**config.mk**
```make
export PLATFORM = asap7
export DESIGN_NAME = systolic_array_feeder
export DESIGN_NICKNAME = d
export VERILOG_FILES = /design/src/rtl/pca_pkg.sv /design/src/rtl/systolic_tile_buffer.sv /design/src/rtl/systolic_array_feeder.sv
export SDC_FILE = /design/constraint.sdc
export NUM_CORES = 1
export LEC_CHECK = 0
export BUFFER_PORTS_ARGS = -buffer_cell BUFx2_ASAP7_75t_R
export CORE_MARGIN = 1.5
export CORE_UTILIZATION = 50
export CORNER = TC
export CTS_BUF_LIST = BUFx8_ASAP7_75t_R
export DETAILED_ROUTE_END_ITERATION = 16
export PLACE_DENSITY = 0.74
export SLEW_MARGIN = 20
export SYNTH_ARGS = -nofsm -noshare
export SYNTH_HDL_FRONTEND = slang
export SYNTH_SLANG_ARGS = --single-unit
```
**constraint.sdc**
```tcl
# times in ps, capacitances in fF
create_clock -name clk -period 575 [get_ports clk]
set_input_delay 86.25 -clock clk [delete_from_list [all_inputs] [get_ports clk]]
set_output_delay 86.25 -clock clk [all_outputs]
set_load 2 [all_outputs]
```
**src/rtl/pca_pkg.sv**
```systemverilog
// Shared definitions for the covariance-unit operand path: default sizes,
// feeder state encoding and a lane-slice helper.
package pca_pkg;

    localparam int DEFAULT_DATA_WIDTH = 8;
    localparam int DEFAULT_N          = 2;

    typedef enum logic [1:0] {
        LOAD      = 2'd0,
        FEED      = 2'd1,
        WAIT_DONE = 2'd2
    } feeder_state_t;

    // Lane k of a packed bus occupies bits [(k+1)*width-1 : k*width].
    function automatic int lane_lsb(input int lane, input int width);
        return lane * width;
    endfunction

endpackage

```
**src/rtl/systolic_tile_buffer.sv**
```systemverilog
// Holds one A tile (rows, slots 0..N-1) and one B tile (columns, slots N..2N-1)
// and presents the skewed diagonal of both for feed index rd_t.
module systolic_tile_buffer
    import pca_pkg::*;
#(
    parameter int DATA_WIDTH = DEFAULT_DATA_WIDTH,
    parameter int N          = DEFAULT_N,
    parameter int AW         = $clog2(2 * N),
    parameter int TW         = 2
) (
    input  logic                    clk,
    input  logic                    rst,
    input  logic                    wr_en,
    input  logic [AW-1:0]           wr_addr,
    input  logic [N*DATA_WIDTH-1:0] wr_data,
    input  logic [TW-1:0]           rd_t,
    output logic [N*DATA_WIDTH-1:0] a_diag,
    output logic [N*DATA_WIDTH-1:0] b_diag
);

    localparam int WW    = N * DATA_WIDTH;
    localparam int SLOTS = 2 * N;

    logic [WW-1:0] words [SLOTS];
    logic [WW-1:0] view  [SLOTS];

    always_ff @(posedge clk or posedge rst) begin
        if (rst) begin
            for (int s = 0; s < SLOTS; s++) begin
                words[s] <= '0;
            end
        end else if (wr_en) begin
            words[wr_addr] <= wr_data;
        end
    end

    // Bypass the word being written so the t=0 diagonal can be registered on
    // the same edge that accepts the final word of the tile.
    always_comb begin
        for (int s = 0; s < SLOTS; s++) begin
            view[s] = (wr_en && (wr_addr == AW'(s))) ? wr_data : words[s];
        end
    end

    always_comb begin
        a_diag = '0;
        b_diag = '0;
        for (int lane = 0; lane < N; lane++) begin
            if ((int'(rd_t) >= lane) && (int'(rd_t) - lane < N)) begin
                a_diag[lane_lsb(lane, DATA_WIDTH) +: DATA_WIDTH] =
                    view[AW'(lane)][lane_lsb(int'(rd_t) - lane, DATA_WIDTH) +: DATA_WIDTH];
                b_diag[lane_lsb(lane, DATA_WIDTH) +: DATA_WIDTH] =
                    view[AW'(N + lane)][lane_lsb(int'(rd_t) - lane, DATA_WIDTH) +: DATA_WIDTH];
            end
        end
    end

endmodule

```
**src/rtl/systolic_array_feeder.sv**
```systemverilog
// Loads an A/B tile pair over valid/ready, streams it to the systolic array in
// skewed order with a start pulse, then waits for the array's done.
module systolic_array_feeder
    import pca_pkg::*;
#(
    parameter int DATA_WIDTH  = DEFAULT_DATA_WIDTH,
    parameter int N           = DEFAULT_N,
    parameter int FEED_CYCLES = 4
) (
    input  logic                    clk,
    input  logic                    rst,
    input  logic                    in_valid,
    output logic                    in_ready,
    input  logic [N*DATA_WIDTH-1:0] in_data,
    output logic [N*DATA_WIDTH-1:0] a_feed,
    output logic [N*DATA_WIDTH-1:0] b_feed,
    output logic                    start,
    input  logic                    done_in,
    output logic                    busy
);

    localparam int WW  = N * DATA_WIDTH;
    localparam int LCW = $clog2(2 * N);
    localparam int FCW = (FEED_CYCLES > 1) ? $clog2(FEED_CYCLES) : 1;
    localparam logic [LCW-1:0] LAST_WORD = LCW'(2 * N - 1);
    localparam logic [FCW-1:0] LAST_FEED = FCW'(FEED_CYCLES - 1);

    feeder_state_t  state, state_next;
    logic [LCW-1:0] load_cnt, load_cnt_next;
    logic [FCW-1:0] feed_cnt, feed_cnt_next;
    logic           done_flag, done_flag_next;
    logic [WW-1:0]  a_next, b_next;
    logic           start_next;
    logic           wr_en;
    logic [FCW-1:0] rd_t;
    logic [WW-1:0]  a_diag, b_diag;

    systolic_tile_buffer #(
        .DATA_WIDTH(DATA_WIDTH),
        .N         (N),
        .AW        (LCW),
        .TW        (FCW)
    ) u_tile_buffer (
        .clk    (clk),
        .rst    (rst),
        .wr_en  (wr_en),
        .wr_addr(load_cnt),
        .wr_data(in_data),
        .rd_t   (rd_t),
        .a_diag (a_diag),
        .b_diag (b_diag)
    );

    always_ff @(posedge clk or posedge rst) begin
        if (rst) begin
            state     <= LOAD;
            load_cnt  <= '0;
            feed_cnt  <= '0;
            done_flag <= 1'b0;
            a_feed    <= '0;
            b_feed    <= '0;
            start     <= 1'b0;
        end else begin
            state     <= state_next;
            load_cnt  <= load_cnt_next;
            feed_cnt  <= feed_cnt_next;
            done_flag <= done_flag_next;
            a_feed    <= a_next;
            b_feed    <= b_next;
            start     <= start_next;
        end
    end

    // The feed registers are loaded one cycle ahead, so the diagonal read
    // always targets the index that will be on the outputs next cycle.
    always_comb begin
        state_next     = state;
        load_cnt_next  = load_cnt;
        feed_cnt_next  = feed_cnt;
        done_flag_next = done_flag;
        a_next         = '0;
        b_next         = '0;
        start_next     = 1'b0;
        wr_en          = 1'b0;
        rd_t           = '0;
        case (state)
            LOAD: begin
                if (in_valid) begin
                    wr_en         = 1'b1;
                    load_cnt_next = load_cnt + LCW'(1);
                    if (load_cnt == LAST_WORD) begin
                        state_next    = FEED;
                        feed_cnt_next = '0;
                        a_next        = a_diag;
                        b_next        = b_diag;
                        start_next    = 1'b1;
                    end
                end
            end
            FEED: begin
                rd_t = feed_cnt + FCW'(1);
                if (done_in) begin
                    done_flag_next = 1'b1;
                end
                if (feed_cnt == LAST_FEED) begin
                    if (done_in || done_flag) begin
                        state_next     = LOAD;
                        load_cnt_next  = '0;
                        done_flag_next = 1'b0;
                    end else begin
                        state_next = WAIT_DONE;
                    end
                end else begin
                    feed_cnt_next = feed_cnt + FCW'(1);
                    a_next        = a_diag;
                    b_next        = b_diag;
                end
            end
            WAIT_DONE: begin
                if (done_in || done_flag) begin
                    state_next     = LOAD;
                    load_cnt_next  = '0;
                    done_flag_next = 1'b0;
                end
            end
            default: state_next = LOAD;
        endcase
    end

    assign in_ready = (state == LOAD);
    assign busy     = (state != LOAD);

endmodule
```
==> results.yml, run 1 <==
run_status:
  status: "finished clean"
routing:
  wl_per_cell_um: 1.59
  firstDrtPassIters: 3
  ant_nets: 0
  drc: 0
  routed_wl_um: 659
  routed_via_density: 6.03
  drt-initial-drc-count: 96
  vias: 2498
placement:
  gp_congestion: 0.528
  dp_cells: 404
  placed_cell_area_sq_um: 43.7
  numPortBuffers: 38
  dpl.hpwl_um: 493
  dp_slack_ps: 260
run:
  max_cap_violations: 0
setup_path:
  startpoint_type: "flip-flop"
  end_kind: "flip-flop"
  crit_fanout: 24
  worstPathRequired_ps: 608
  crit_chain: "NAND2x1 > OR3x2 > OA21x2 > OA211x2"
  worstPathArrival_ps: 349
  path_class: "flip-flop to flip-flop"
  r2r-end: "a_feed[3]$_DFF_PP0_"
  reg2reg_slack_ps: 258
  rr_worst_depth: 4
  cpPeakStageDelay_ps: 87
  r2r-start: "state[1]$_DFFE_PP0P_"
  critPathSlowestCell: "DFFASRHQNx1"
hold_path:
  hold_class: "input pin to async pin"
logic_synthesis:
  postSynthAreaPerCell_sq_um: 0.147
  yosys.area.top_type_share: 0.552
  yosys.area.top_type: "DFFASRHQNx1"
  synthArstFlopShare: 1.00
  netlist_area_sq_um: 38.5
  syn_inst: 262
  seq_area_frac_synth: 0.552
  yosys-top-cells-count: "DFFASRHQNx1, INVx1, OA21x2"
  ys_seq_elements: 56
  yosys_warnings: 1
  ys_top_cells_by_area: "DFFASRHQNx1, OA21x2, INVx1"
  yosysMostFrequentCell: "DFFASRHQNx1"
  synth.distinct_cells: 29
  ys.flop_type: "DFFASRHQNx1"
grt:
  grt_pass1_wl_um: 1080
  grt_pass1_vias: 2275
  grt_max_degree: 57
  overflow: 0
  globalRouteTotalUtil: 0.0596
layout:
  final_cell_count_no_fill: 414
  drive_gt1_frac: 0.309
  fin_util: 0.600
  syn_to_final_growth_pct: 17.8
  fillers: 422
  num_antenna_cells: 0
  design_area_sq_um: 45.3
  final_nets: 369
sta:
  hold_violations: 0
  holdWs_ps: 41.9
  slew_headroom: 0.484
  setup_viol_count_final: 0
  skew_ps: 2.85
  tightest_slew_ps: 165
  fin_ws_ps: 258
  rsz0062_at_grt: "false"
  post-route-min-period_ps: 317
  setup_tns_ps: 0
  timing.final.crit_share: 0.551
  fmax_ghz: 3.16
  drv_slew: 0
clock_tree:
  root_buffer: "BUFx8"
  cts_tree: "done"
  clock_latency_ps: 49
  cts_buffers: 5
  cts_setup_buffers: 0
  clk_pin_slew_ps: 20
  cts-resized-gates: 0
  cts_hold_buffers: 0
  cts.sink_count: 56
  clk_path_buf_depth: 2
  htreeDepth: 2
power_and_ir_drop:
  power_leakage_nw: 28.3
  ir_worst_vdd_mv: 2.51
  finalPower_mw: 0.496
  pwr_density_cell_mw_per_mm2: 10900
floorplan:
  die_area_sq_um: 139
  rows: 32
  initial_core_util: 0.509
  fp.coreArea_sq_um: 75.6
  io_pins: 55
  die-height_um: 11.8
  die_w_um: 11.8
[logic make-up (layout without fill, tap and decap cells)]
| kind of cell | after synthesis | after routing | synth area share |
|---|---|---|---|
| buf+inv | 85 | 103 | 0.127 |
| flops | 56 | 56 | 0.552 |
| xor+xnor | 1 | 1 | 0.00417 |
| simple gates | 60 | 60 | 0.150 |
| compound gates | 58 | 58 | 0.165 |
| other cells | 2 | 72 | 0.00227 |
[state kept, by name (all words and copies together), names as in the netlist]
register             cells
feed_cnt                 2
start                    1
done_flag                1
load_cnt                 2
a_feed                  16
state                    2
u_tile_buffer.words     32
[placed cells by master, fill, tap and decap left out]
cell,count
AO221x1,2
AND2x2,3
OA211x2,9
AO32x2,1
AND4x2,1
AO21x1,5
OR3x1,2
TIELOx1,16
BUFx2,38
INVx3,1
BUFx8,5
TIEHIx1,56
INVx2,2
NAND2x2,1
BUFx16f,1
AND3x1,3
AO31x2,1
AND2x4,1
OAI21x1,1
OR2x2,9
OR5x2,1
OR3x2,1
OR4x1,17
DFFASRHQNx1,56
OA21x2,31
AO32x1,8
NAND2x1,14
NOR2x1,4
AND4x1,2
XOR2x2,1
AND5x1,1
INVx1,55
BUFx12f,1
[per-layer routing]
layer,up-vias,GRT usage,routed length (um)
M3,144,0.112,306
M4,38,0.0160,67
M1,942,-,-
M2,1374,0.139,242
M5,0,0.0279,42
M6,0,0,0
M7,-,0,0
[power by group]
group	internal [mW]	total (mW)	switching, mW
Sequential	0.186	0.221	0.0359
Combinational	0.105	0.207	0.102
Clock	0.0313	0.0670	0.0357
[worst max-delay path, delay by kind of cell (launching register included)]
kind / cells / cell delay (ps)
AND/OR/NAND/NOR: 2 / 143
AO/OA/AOI/OAI: 2 / 65
flip-flops: 1 / 87
[worst max-delay path by stage]
stage               slack, ps  depth (start not counted)            startpoint                  end
floorplan                 326                          5              in_valid  a_feed[1]$_DFF_PP0_
global placement          266                          4  state[1]$_DFFE_PP0P_  a_feed[0]$_DFF_PP0_
detailed placement        260                          4  state[1]$_DFFE_PP0P_  a_feed[3]$_DFF_PP0_
CTS                       262                          4  state[1]$_DFFE_PP0P_  a_feed[3]$_DFF_PP0_
global route              248                          4  state[1]$_DFFE_PP0P_  a_feed[3]$_DFF_PP0_
finish                    258                          4  state[1]$_DFFE_PP0P_  a_feed[3]$_DFF_PP0_
[cell type report]
cell class	instances	area [sq um]	share of cell area
tie	72	3.15	0.0695
multi-input combinational	119	12.3	0.271
clock inverter	3	0.175	0.00386
tap	64	1.87	0.0412
sequential	56	21.2	0.468
inverter	55	2.42	0.0534
clock buffer	5	0.875	0.0193
timing repair buffer	40	3.35	0.0740
No activity file was read; power rests on OpenSTA's default activity.
==> run 2: changes to the inputs <==
--- a/config.mk
+++ b/config.mk
@@ -11,7 +11,7 @@
 export CORNER = TC
 export CTS_BUF_LIST = BUFx8_ASAP7_75t_R
 export DETAILED_ROUTE_END_ITERATION = 16
-export PLACE_DENSITY = 0.74
+export PLACE_DENSITY = 0.77
 export SLEW_MARGIN = 20
 export SYNTH_ARGS = -nofsm -noshare
 export SYNTH_HDL_FRONTEND = slang
==> constraint.sdc (replaced) <==
# times in ps, capacitances in fF
create_clock -name clk -period 290 [get_ports clk]
set_input_delay 43.5 -clock clk [delete_from_list [all_inputs] [get_ports clk]]
set_output_delay 43.5 -clock clk [all_outputs]
set_load 2 [all_outputs]
==> run 2 against run 1 <==
Critical path depth unchanged; final cell count grew 1.4%; register-to-register slack lost 240 ps; first-iteration DRC count decreased by 30%; total power up 100%; largest cell class unchanged; largest power group is now combinational cells; highest routed layer unchanged.
==> results.yml, run 2 (synthesized netlist as in run 1, its figures left out) <==
setup_path:
  worstPathArrival_ps: 299
  startpoint_type: "flip-flop"
  reg2reg_slack_ps: 23
  r2r-end: "a_feed[5]$_DFF_PP0_"
  rr_worst_depth: 4
  r2r-start: "state[1]$_DFFE_PP0P_"
  worstPathRequired_ps: 322
  path_class: "flip-flop to flip-flop"
  end_kind: "flip-flop"
  crit_fanout: 12
run:
  max_cap_violations: 0
power_and_ir_drop:
  power_leakage_nw: 28.7
  finalPower_mw: 1.01
  pwr_density_cell_mw_per_mm2: 22100
  ir_worst_vdd_mv: 4.83
floorplan:
  die-height_um: 11.8
  fp.coreArea_sq_um: 75.6
  initial_core_util: 0.509
  die_area_sq_um: 139
  io_pins: 55
  rows: 32
  die_w_um: 11.8
clock_tree:
  cts_buffers: 5
  cts_setup_buffers: 0
  htreeDepth: 2
  cts_hold_buffers: 0
  cts.sink_count: 56
  cts-resized-gates: 0
  root_buffer: "BUFx8"
  clk_path_buf_depth: 2
  clk_pin_slew_ps: 19
  clock_latency_ps: 49
  cts_tree: "done"
sta:
  slew_headroom: 0.688
  hold_violations: 0
  setup_tns_ps: 0
  timing.final.crit_share: 0.922
  rsz0062_at_grt: "false"
  drv_slew: 0
  post-route-min-period_ps: 267
  skew_ps: 3.03
  fmax_ghz: 3.74
  setup_viol_count_final: 0
  tightest_slew_ps: 100
  fin_ws_ps: 22.7
hold_path:
  holdPathStages: 2
  hold_class: "input pin to flip-flop"
  hold_path.startpoint: "in_data[11]"
  whs_endpoint: "u_tile_buffer.words[59]$_DFFE_PP0P_"
grt:
  globalRouteTotalUtil: 0.0604
  grt_pass1_wl_um: 1110
  grt_max_degree: 57
  overflow: 0
  grt_pass1_vias: 2370
layout:
  mostFrequentLayoutCells: "INVx1, DFFASRHQNx1, TIEHIx1"
  largest-register: "u_tile_buffer.words"
  final_nets: 375
  syn_to_final_growth_pct: 18.7
  largest_reg_flops: 32
  final_cell_count_no_fill: 420
  num_antenna_cells: 0
  reg_top3: "u_tile_buffer.words x32, a_feed x16"
  multiInputGateArea_sq_um: 12.3
  fillers: 403
  drive_gt1_frac: 0.317
  regArea_sq_um: 21.2
  design_area_sq_um: 45.7
placement:
  dpl.hpwl_um: 515
  gp_congestion: 0.532
  dp_cells: 412
  dp_slack_ps: 26.7
  numPortBuffers: 38
  placed_cell_area_sq_um: 44.5
routing:
  routed_wl_um: 670
  ant_nets: 0
  wl_per_cell_um: 1.60
  vias: 2539
  drt-initial-drc-count: 67
  firstDrtPassIters: 4
  drc: 0
  routed_via_density: 6.05
run_status:
  status: "finished clean"
run 2: worst max path at each step:
stage	endpoint	depth (start not counted)	slack [ps]	from
6_report	a_feed[5]$_DFF_PP0_	4	23	state[1]$_DFFE_PP0P_
5_1_grt	a_feed[1]$_DFF_PP0_	5	15	state[1]$_DFFE_PP0P_
4_1_cts	a_feed[5]$_DFF_PP0_	4	26	state[1]$_DFFE_PP0P_
3_5_place_dp	a_feed[9]$_DFF_PP0_	4	27	state[1]$_DFFE_PP0P_
3_3_place_gp	a_feed[10]$_DFF_PP0_	4	31	state[1]$_DFFE_PP0P_
2_1_floorplan	a_feed[14]$_DFF_PP0_	6	44	state[0]$_DFFE_PP0P_
run 2: routing by layer:
layer / wire, um / share of wire / vias up / GRT usage
M7: 0 / 0 / - / 0
M6: 0 / 0 / 0 / 0
M5: 32 / 0.048 / 0 / 0.0210
M4: 76 / 0.11 / 35 / 0.0192
M3: 323 / 0.48 / 180 / 0.121
M2: 239 / 0.36 / 1370 / 0.135
M1: - / - / 954 / -
run 2: final cells by class:
type                       instances  area share
sequential                        56       0.465
multi-input combinational        119       0.269
timing repair buffer              46      0.0785
tie                               72      0.0690
inverter                          55      0.0530
tap                               64      0.0409
clock buffer                       6      0.0230
clock inverter                     2     0.00192
run 2: critical path: stages, from the launching register on:
cell	delay (ps)
DFFASRHQNx1	86
AND5x1	79
OR2x2	34
OA21x2	23
OA211x2	26
run 2: power by group:
| part | switching (mW) | internal, mW | total [mW] |
|---|---|---|---|
| Clock | 0.0671 | 0.0718 | 0.139 |
| Combinational | 0.223 | 0.222 | 0.445 |
| Sequential | 0.0563 | 0.368 | 0.424 |
| Total | 0.346 | 0.662 | 1.01 |
run 2: through the flow:
stage          hold WS (ps)  utilization
2_1_floorplan          54.2            -
3_3_place_gp           70.1        0.589
3_5_place_dp           70.6        0.589
4_1_cts                17.5        0.604
5_1_grt                16.9        0.604
6_report               17.2        0.604
==> run 3: changes to the inputs <==
--- a/config.mk
+++ b/config.mk
@@ -6,6 +6,7 @@
 export NUM_CORES = 1
 export LEC_CHECK = 0
 export BUFFER_PORTS_ARGS = -buffer_cell BUFx2_ASAP7_75t_R
+export CORE_ASPECT_RATIO = 1.75
 export CORE_MARGIN = 1.5
 export CORE_UTILIZATION = 50
 export CORNER = TC
==> run 3 against run 2 <==
Total power increased by 0.20%; clock skew is 0.21 ps lower; sequential share of layout area shrank 0.57 points; combinational power is essentially flat; clock power about the same; flip-flop and latch count unchanged; final area increased by 1.2%; via count is 0.95% lower; largest cell class unchanged.
==> results.yml, run 3 (synthesized netlist as in run 1, its figures left out) <==
placement:
  dp_cells: 433
  numPortBuffers: 38
  dpl.hpwl_um: 557
  gp_congestion: 0.507
layout:
  final_cell_count_no_fill: 441
  reg_top3: "u_tile_buffer.words x32, a_feed x16"
  fillers: 435
  num_antenna_cells: 0
  drive_gt1_frac: 0.325
  final_nets: 376
  largest-register: "u_tile_buffer.words"
  syn_to_final_growth_pct: 20.2
  largest_reg_flops: 32
  regArea_sq_um: 21.2
  multiInputGateArea_sq_um: 12.3
  mostFrequentLayoutCells: "DFFASRHQNx1, TIEHIx1, INVx1"
power_and_ir_drop:
  p_sw_mw: 0.357
  combPwrFrac: 0.441
  clkPwrFrac: 0.136
  power_leakage_nw: 28.7
  ir_worst_vdd_mv: 5.46
  sw_frac_of_total: 0.353
  p_int_mw: 0.653
  pwr_density_cell_mw_per_mm2: 21900
  finalPower_mw: 1.01
  seqPwrFrac: 0.422
setup_path:
  startpoint_type: "flip-flop"
  r2r-start: "state[0]$_DFFE_PP0P_"
  path_class: "flip-flop to flip-flop"
  worstPathRequired_ps: 324
  rr_worst_depth: 4
  worstPathArrival_ps: 308
  reg2reg_slack_ps: 16
  r2r-end: "a_feed[14]$_DFF_PP0_"
  end_kind: "flip-flop"
  crit_fanout: 17
grt:
  grt_pass1_vias: 2462
  grt_max_degree: 35
  overflow: 0
  globalRouteTotalUtil: 0.0650
  grt_pass1_wl_um: 1180
clock_tree:
  cts.sink_count: 56
  cts_buffers: 5
  clk_pin_slew_ps: 20
  cts_setup_buffers: 0
  htreeDepth: 2
  root_buffer: "BUFx8"
  clock_latency_ps: 50
  clk_path_buf_depth: 2
  cts_tree: "done"
  cts-resized-gates: 0
  cts_hold_buffers: 0
sta:
  tightest_slew_ps: 102
  timing.final.crit_share: 0.945
  setup_tns_ps: 0
  setup_viol_count_final: 0
  fmax_ghz: 3.65
  hold_violations: 0
  rsz0062_at_grt: "false"
  skew_ps: 2.82
  drv_slew: 0
  slew_headroom: 0.681
  post-route-min-period_ps: 274
  holdWs_ps: 8.61
hold_path:
  hold_class: "input pin to async pin"
routing:
  routed_wl_um: 706
  routed_via_density: 5.70
  drc: 0
  drt-initial-drc-count: 78
  firstDrtPassIters: 4
  vias: 2515
  wl_per_cell_um: 1.60
  ant_nets: 0
floorplan:
  rows: 42
  io_pins: 55
  die_w_um: 9.63
  die-height_um: 14.6
  fp.coreArea_sq_um: 74.7
  die_area_sq_um: 141
  initial_core_util: 0.515
run_status:
  status: "finished clean"
run:
  max_cap_violations: 0
==> run 3: cell count changes in the layout (fill, tap and decap cells not counted), sizes merged <==
cell	before	now
INV	57	58
==> run 3: worst max path at each step <==
stage	from	endpoint	slack (ps)	depth (start not counted)
final	state[0]$_DFFE_PP0P_	a_feed[14]$_DFF_PP0_	16	4
after global routing	state[0]$_DFFE_PP0P_	a_feed[14]$_DFF_PP0_	10	4
after CTS	state[0]$_DFFE_PP0P_	a_feed[14]$_DFF_PP0_	17	4
after detailed placement	state[0]$_DFFE_PP0P_	a_feed[14]$_DFF_PP0_	16	4
after global placement	state[0]$_DFFE_PP0P_	a_feed[14]$_DFF_PP0_	20	4
after floorplan	state[0]$_DFFE_PP0P_	a_feed[14]$_DFF_PP0_	44	6
==> run 3: stage by stage <==
step	utilization	worst slack, ps	instance area [sq um]
floorplan	-	44.4	41.5
detailed placement	0.604	16.5	45.1
global route	0.619	9.75	46.2
global placement	0.604	20.4	45.1
CTS	0.619	17.4	46.2
finish	0.619	15.9	46.2
==> run 3: area by class of cell <==
cell class / instances / area share
Multi-Input combinational cell: 119 / 0.266
Tie cell: 72 / 0.0681
Inverter: 55 / 0.0523
Sequential cell: 56 / 0.459
Clock buffer: 5 / 0.0189
Tap cell: 84 / 0.0530
Clock inverter: 3 / 0.00473
Timing Repair Buffer: 47 / 0.0782
==> run 3: power groups by stage <==
stage	combinational [mW]	clock, mW	sequential (mW)
after CTS	0.447	0.139	0.427
after floorplan	0.397	0	0.414
after global routing	0.470	0.145	0.433
after detailed placement	0.445	0	0.433
final	0.446	0.138	0.427
after global placement	0.439	0	0.432
==> run 3: critical path, stage by stage, from the launching register on <==
cell         delay [ps]
DFFASRHQNx1          92
AND2x4               36
AND4x2               65
OA21x2               35
AO32x2               29
==> run 3: metal layers <==
layer	wire length, um	global-route usage
M5	38	0.0272
M6	0	0
M3	369	0.139
M7	0	0
M4	67	0.0232
M2	232	0.127
